### config.mk
export PLATFORM = ihp-sg13g2
export DESIGN_NAME = acc_cpu_core
export DESIGN_NICKNAME = d
export VERILOG_FILES = /design/src/rtl/acc_cpu_pkg.sv /design/src/rtl/acc_cpu_alu.sv /design/src/rtl/acc_cpu_core.sv
export SDC_FILE = /design/constraint.sdc
export NUM_CORES = 1
export LEC_CHECK = 0
export ABC_CLOCK_PERIOD_IN_PS = 6120
export BUFFER_PORTS_ARGS = -buffer_cell sg13g2_buf_4
export CORE_ASPECT_RATIO = 0.6
export CORE_MARGIN = 20
export CORE_UTILIZATION = 40
export DETAILED_ROUTE_END_ITERATION = 7
export SYNTH_ARGS = -nofsm -noshare
export SYNTH_HDL_FRONTEND = slang
export SYNTH_SLANG_ARGS = --single-unit
### constraint.sdc
create_clock -name CLK -period 6.12 [get_ports CLK]
set_clock_uncertainty 0.15 [all_clocks]
set_input_delay 0.612 -clock CLK [delete_from_list [all_inputs] [get_ports CLK]]
set_output_delay 0.612 -clock CLK [all_outputs]
set_load 0.05 [all_outputs]
### src/rtl/acc_cpu_pkg.sv
// Shared definitions for the accumulator CPU core: opcodes, FSM states and
// the ALU operation encoding.
package acc_cpu_pkg;

    localparam logic [3:0] OP_NOP = 4'h0;
    localparam logic [3:0] OP_LDI = 4'h1;
    localparam logic [3:0] OP_LDR = 4'h2;
    localparam logic [3:0] OP_STR = 4'h3;
    localparam logic [3:0] OP_ADD = 4'h4;
    localparam logic [3:0] OP_ADC = 4'h5;
    localparam logic [3:0] OP_SUB = 4'h6;
    localparam logic [3:0] OP_AND = 4'h7;
    localparam logic [3:0] OP_OR  = 4'h8;
    localparam logic [3:0] OP_XOR = 4'h9;
    localparam logic [3:0] OP_SHL = 4'hA;
    localparam logic [3:0] OP_SHR = 4'hB;
    localparam logic [3:0] OP_JMP = 4'hC;
    localparam logic [3:0] OP_JZ  = 4'hD;
    localparam logic [3:0] OP_JC  = 4'hE;
    localparam logic [3:0] OP_HLT = 4'hF;

    typedef enum logic [1:0] {
        ST_FETCH,
        ST_EXEC,
        ST_HALT
    } tState;

    // ALU_PASS forwards operand b; used for LDI/LDR so Z comes from the ALU.
    typedef enum logic [3:0] {
        ALU_PASS,
        ALU_ADD,
        ALU_ADC,
        ALU_SUB,
        ALU_AND,
        ALU_OR,
        ALU_XOR,
        ALU_SHL,
        ALU_SHR
    } tAluOp;

endpackage

### src/rtl/acc_cpu_alu.sv
// Combinational ALU for the accumulator core. Arithmetic runs DATA_W+1 wide;
// the extra bit is the carry (or borrow for subtraction).
module acc_cpu_alu
    import acc_cpu_pkg::*;
#(
    parameter int DATA_W = 8
) (
    input  logic [DATA_W-1:0] a,
    input  logic [DATA_W-1:0] b,
    input  logic              cin,
    input  tAluOp             op,
    output logic [DATA_W-1:0] result,
    output logic              cout,
    output logic              zero
);

    logic [DATA_W:0] wide;

    always_comb begin
        wide = '0;
        case (op)
            ALU_ADD: wide = {1'b0, a} + {1'b0, b};
            ALU_ADC: wide = {1'b0, a} + {1'b0, b} + {{DATA_W{1'b0}}, cin};
            ALU_SUB: wide = {1'b0, a} - {1'b0, b};
            ALU_AND: wide = {1'b0, a & b};
            ALU_OR:  wide = {1'b0, a | b};
            ALU_XOR: wide = {1'b0, a ^ b};
            ALU_SHL: wide = {a, 1'b0};
            // Shifted-out LSB lands in the carry position.
            ALU_SHR: wide = {a[0], 1'b0, a[DATA_W-1:1]};
            default: wide = {1'b0, b};
        endcase
    end

    assign result = wide[DATA_W-1:0];
    assign cout   = wide[DATA_W];
    assign zero   = (result == '0);

endmodule

### src/rtl/acc_cpu_core.sv
// Multi-cycle accumulator CPU core with request/valid instruction fetch.
// state    | meaning
// ST_FETCH | INST_REQ high, wait for INST_VALID, latch IR
// ST_EXEC  | execute IR, update ACC/flags/regs/PC
// ST_HALT  | sticky stop after HLT, left only by CLB
module acc_cpu_core
    import acc_cpu_pkg::*;
#(
    parameter int  DATA_W = 8,
    parameter int  REG_AW = 4,
    parameter int  PC_W   = 8,
    localparam int INST_W = 4 + REG_AW
) (
    input  logic              CLK,
    input  logic              CLB,
    input  logic [INST_W-1:0] INST,
    input  logic              INST_VALID,
    output logic              INST_REQ,
    output logic [PC_W-1:0]   PC,
    output logic [DATA_W-1:0] ACC,
    output logic              FLAG_Z,
    output logic              FLAG_C,
    output logic              HALTED
);

    localparam int NREG = 2 ** REG_AW;

    tState             state;
    tState             stateNext;
    logic [INST_W-1:0] ir;
    logic [DATA_W-1:0] regFile [NREG];

    logic [3:0]        opcode;
    logic [REG_AW-1:0] field;
    logic [DATA_W-1:0] regVal;
    logic [DATA_W-1:0] aluB;
    logic [DATA_W-1:0] aluResult;
    logic              aluCout;
    logic              aluZero;
    tAluOp             aluOp;
    logic              accWe;
    logic              carryWe;
    logic              regWe;
    logic              jumpTaken;

    assign opcode = ir[INST_W-1 -: 4];
    assign field  = ir[REG_AW-1:0];
    assign regVal = regFile[field];

    acc_cpu_alu #(.DATA_W(DATA_W)) uAlu (
        .a      (ACC),
        .b      (aluB),
        .cin    (FLAG_C),
        .op     (aluOp),
        .result (aluResult),
        .cout   (aluCout),
        .zero   (aluZero)
    );

    always_ff @(posedge CLK or posedge CLB) begin
        if (CLB) state <= ST_FETCH;
        else     state <= stateNext;
    end

    always_comb begin
        stateNext = state;
        aluOp     = ALU_PASS;
        aluB      = regVal;
        accWe     = 1'b0;
        carryWe   = 1'b0;
        regWe     = 1'b0;
        jumpTaken = 1'b0;
        case (state)
            ST_FETCH: if (INST_VALID) stateNext = ST_EXEC;
            ST_EXEC: begin
                stateNext = ST_FETCH;
                case (opcode)
                    OP_LDI: begin accWe = 1'b1; aluB = DATA_W'(field); end
                    OP_LDR: accWe = 1'b1;
                    OP_STR: regWe = 1'b1;
                    OP_ADD: begin aluOp = ALU_ADD; accWe = 1'b1; carryWe = 1'b1; end
                    OP_ADC: begin aluOp = ALU_ADC; accWe = 1'b1; carryWe = 1'b1; end
                    OP_SUB: begin aluOp = ALU_SUB; accWe = 1'b1; carryWe = 1'b1; end
                    OP_AND: begin aluOp = ALU_AND; accWe = 1'b1; end
                    OP_OR:  begin aluOp = ALU_OR;  accWe = 1'b1; end
                    OP_XOR: begin aluOp = ALU_XOR; accWe = 1'b1; end
                    OP_SHL: begin aluOp = ALU_SHL; accWe = 1'b1; carryWe = 1'b1; end
                    OP_SHR: begin aluOp = ALU_SHR; accWe = 1'b1; carryWe = 1'b1; end
                    OP_JMP: jumpTaken = 1'b1;
                    OP_JZ:  jumpTaken = FLAG_Z;
                    OP_JC:  jumpTaken = FLAG_C;
                    OP_HLT: stateNext = ST_HALT;
                    default: ;
                endcase
            end
            ST_HALT: stateNext = ST_HALT;
            default: stateNext = ST_FETCH;
        endcase
    end

    always_ff @(posedge CLK or posedge CLB) begin
        if (CLB) begin
            PC     <= '0;
            ACC    <= '0;
            ir     <= '0;
            FLAG_Z <= 1'b1;
            FLAG_C <= 1'b0;
            for (int i = 0; i < NREG; i++) regFile[i] <= '0;
        end else begin
            if (state == ST_FETCH && INST_VALID) ir <= INST;
            if (state == ST_EXEC) begin
                if (accWe) begin
                    ACC    <= aluResult;
                    FLAG_Z <= aluZero;
                end
                if (carryWe) FLAG_C <= aluCout;
                if (regWe) regFile[field] <= ACC;
                // Jump targets truncate or zero-extend the register to PC_W.
                if (jumpTaken)              PC <= PC_W'(regVal);
                else if (opcode != OP_HLT)  PC <= PC + PC_W'(1);
            end
        end
    end

    assign INST_REQ = (state == ST_FETCH) && !CLB;
    assign HALTED   = (state == ST_HALT);

endmodule
==> run summary <==
Count of pins over their slew limit: 0
WL/cell: 35.8 um
FF-to-FF Start: ir[3]
Gr usage total: 7.70%
Top Ports: 31
RSZ-0062 raised after global routing: false
Hold WS: 135 ps
MaxCap Viol Count: 0
Crit-path cells: buf_1 > buf_1 > buf_1 > mux2_1 > mux4_1 > nand3_1 > and2_1 > xnor2_1 > and4_1 > nand3_1 > a221oi_1 > nand4_1 > or3_1 > nor4_2 > a22oi_1
Hold path start: regFile[33]
Initial antenna violation count: 0
Pin count of the biggest net entering global routing: 17
Endpoints failing setup: 0
Worst-Margin Slew: 901 ps
Library cells used by synthesis: 34
Tcrit/Tclk final: 57.0%
Mean post-synth cell area: 18.3 sq um
Yosys Warn Count: 1
P per Cell Area: 202 nW/um^2
Gpl congestion: 0.491
Initial Utilization: 41.3%
PostCTS Resize Cnt: 0
Skew-Pair Late Insertion Delay: 370 ps
Final nets: 980
Setup TNS: 0 ps
Leak pwr: 1.45 uW
Min cycle time layout: 3490 ps
Yosys top cell area share: 47.1%
Final count of hold timing violations: 0
CP max stage cell: nand3_1
N_taps: 0
DRT iter0 DRCs: 409
Placement row count: 40
Total die area: 58,800 sq um
Cts bufs inserted: 49
Setup crit start kind: register
CTS tree: done
Post-Synthesis Cells: 884
Hold Path Class: register to register
Critical Path End Type: register
Synth area leader: dfrbpq_1
Vias: 6,954
I/O Buffers: 30
Max-fanout violation count: 1
Hold depth: 2
Failing checks: max-fanout violations
Die Ht: 196 um
Synth top cells by count: dfrbpq_1, o21ai_1, mux2_1, nand2_1, buf_1
Total grt overflow: 0
Worst hold endpoint: regFile[33]
Antenna violation net count after detailed routing: 0
TritonRoute pass-1 iters: 5
Residual DRC count: 0
Root Buffer: buf_8
CTS Buffer Depth: 3
Total Power: 3640 uW
Count leader, synth: dfrbpq_1
Number of global-route vias before repair: 7,430
CP Data Arrival Time: 3580 ps
Vias/cell: 7.16
Yosys reg bits: 156
First-pass GRT wire length: 52,200 um
Fillers: 2,208
Horiz. Die Dim: 300 um
CP max FO: 8
Clock slew at reported path FFs: 30 ps
Slew HR: 64.1%
Detailed-placement wirelength estimate: 26,700 um
Post-CTS setup buffers: 0
FMAX: 287 MHz
Syn Nets: 895
Worst R2R End: FLAG_Z
Final WL: 34,800 um
Largest cells by area after synthesis: dfrbpq_1, mux2_1, mux4_1
Ys flop type: dfrbpq_1
Synth-to-layout area growth: 11.5%
ANT cells: 0
Worst path most repeated cell: buf_1
Share of cells above drive strength 1: 8.96%
CP Class: register to register
CTS Hold Bufs: 0
Outcome: finished with violations
H-tree depth: 5
R2R depth: 15
Required time of the critical path: 6220 ps
Seq/Total Area, Yosys: 47.1%
Max incr delay on CP: 310 ps
Core area: 39,300 sq um
Netlist Area Pre-Place: 16,200 sq um
CTS sink cnt: 156
VDD IR max: 0.00189 V
R2R setup slack: 2630 ps
[through the flow]
step	utilization, %	worst slack [ps]	std cells	cell area (sq um)
after detailed placement	42.2	2690	918	16600
final	46.0	2630	971	18100
after global placement	42.2	2770	918	16600
after global routing	46.0	2430	971	18100
after floorplan	-	2490	884	16200
after CTS	46.0	2680	971	18100
[sequential cells by signal, summed over array words and instances (netlist names)]
signal,flops
ACC,8
FLAG_C,1
FLAG_Z,1
PC,8
ir,8
regFile,128
state,2
[worst max-delay path: cells and delay by family (launching register included)]
kind | cells | cell delay, ps
simple gates | 7 | 1330
buf+inv | 3 | 680
mux | 2 | 510
compound gates | 2 | 280
flops | 1 | 260
xor+xnor | 1 | 150
[final cells by class]
class	instances	area (sq um)	area share (%)
timing repair buffer	123	1110	6.14
multi-input combinational	620	7700	42.6
clock buffer	49	1500	8.32
clock inverter	4	21.8	0.120
inverter	19	103	0.572
sequential	156	7640	42.3
[report_power, final]
part | switching (uW) | internal, uW | total [uW]
logic | 514 | 376 | 890
clock network | 358 | 777 | 1140
registers | 81.4 | 1540 | 1620
total | 953 | 2690 | 3640
[placed cells by master (no fill, tap or decap), types with 2 or more instances in the layout]
master	count
buf_4	30
inv_1	23
nor4_1	4
nor2_1	51
a22oi_1	13
nand2b_2	2
nand3b_1	3
nand2b_1	10
a21o_1	6
buf_16	16
buf_8	33
nand4_1	10
xnor2_1	22
a221oi_1	18
or3_1	3
xor2_1	7
nor3_1	14
dfrbpq_1	156
mux4_1	32
mux2_1	107
and2_1	13
and4_1	3
o21ai_1	109
a21oi_1	37
or2_1	5
nand2_1	103
nor3_2	4
nand3_1	24
and3_1	7
buf_1	93
nor2b_1	10
[worst max-delay path by stage]
stage	to	start	slack, ps	depth (start not counted)
after floorplan	ACC[0]	CLB	2490	1
after global placement	FLAG_Z	ir[3]	2770	15
after detailed placement	FLAG_Z	ir[3]	2690	15
after CTS	FLAG_Z	ir[3]	2680	15
after global routing	FLAG_Z	ir[3]	2430	15
final	FLAG_Z	ir[3]	2630	15
[routing by layer]
layer,global-route usage (%),routed length [um],vias to the layer above
Metal2,14.1,13900,3305
Metal5,0.0819,176,-
Metal3,16.3,20100,163
Metal1,-,-,3469
Metal4,0.0146,671,17
[cells by family after synthesis]
family | share of synthesized area [%]
flip-flops | 47.1
buffers and inverters | 5.38
multiplexers | 19.5
AND/OR/NAND/NOR | 14.3
AO/OA/AOI/OAI | 11.1
XOR/XNOR | 2.60
(Power assumes the default switching activity.)
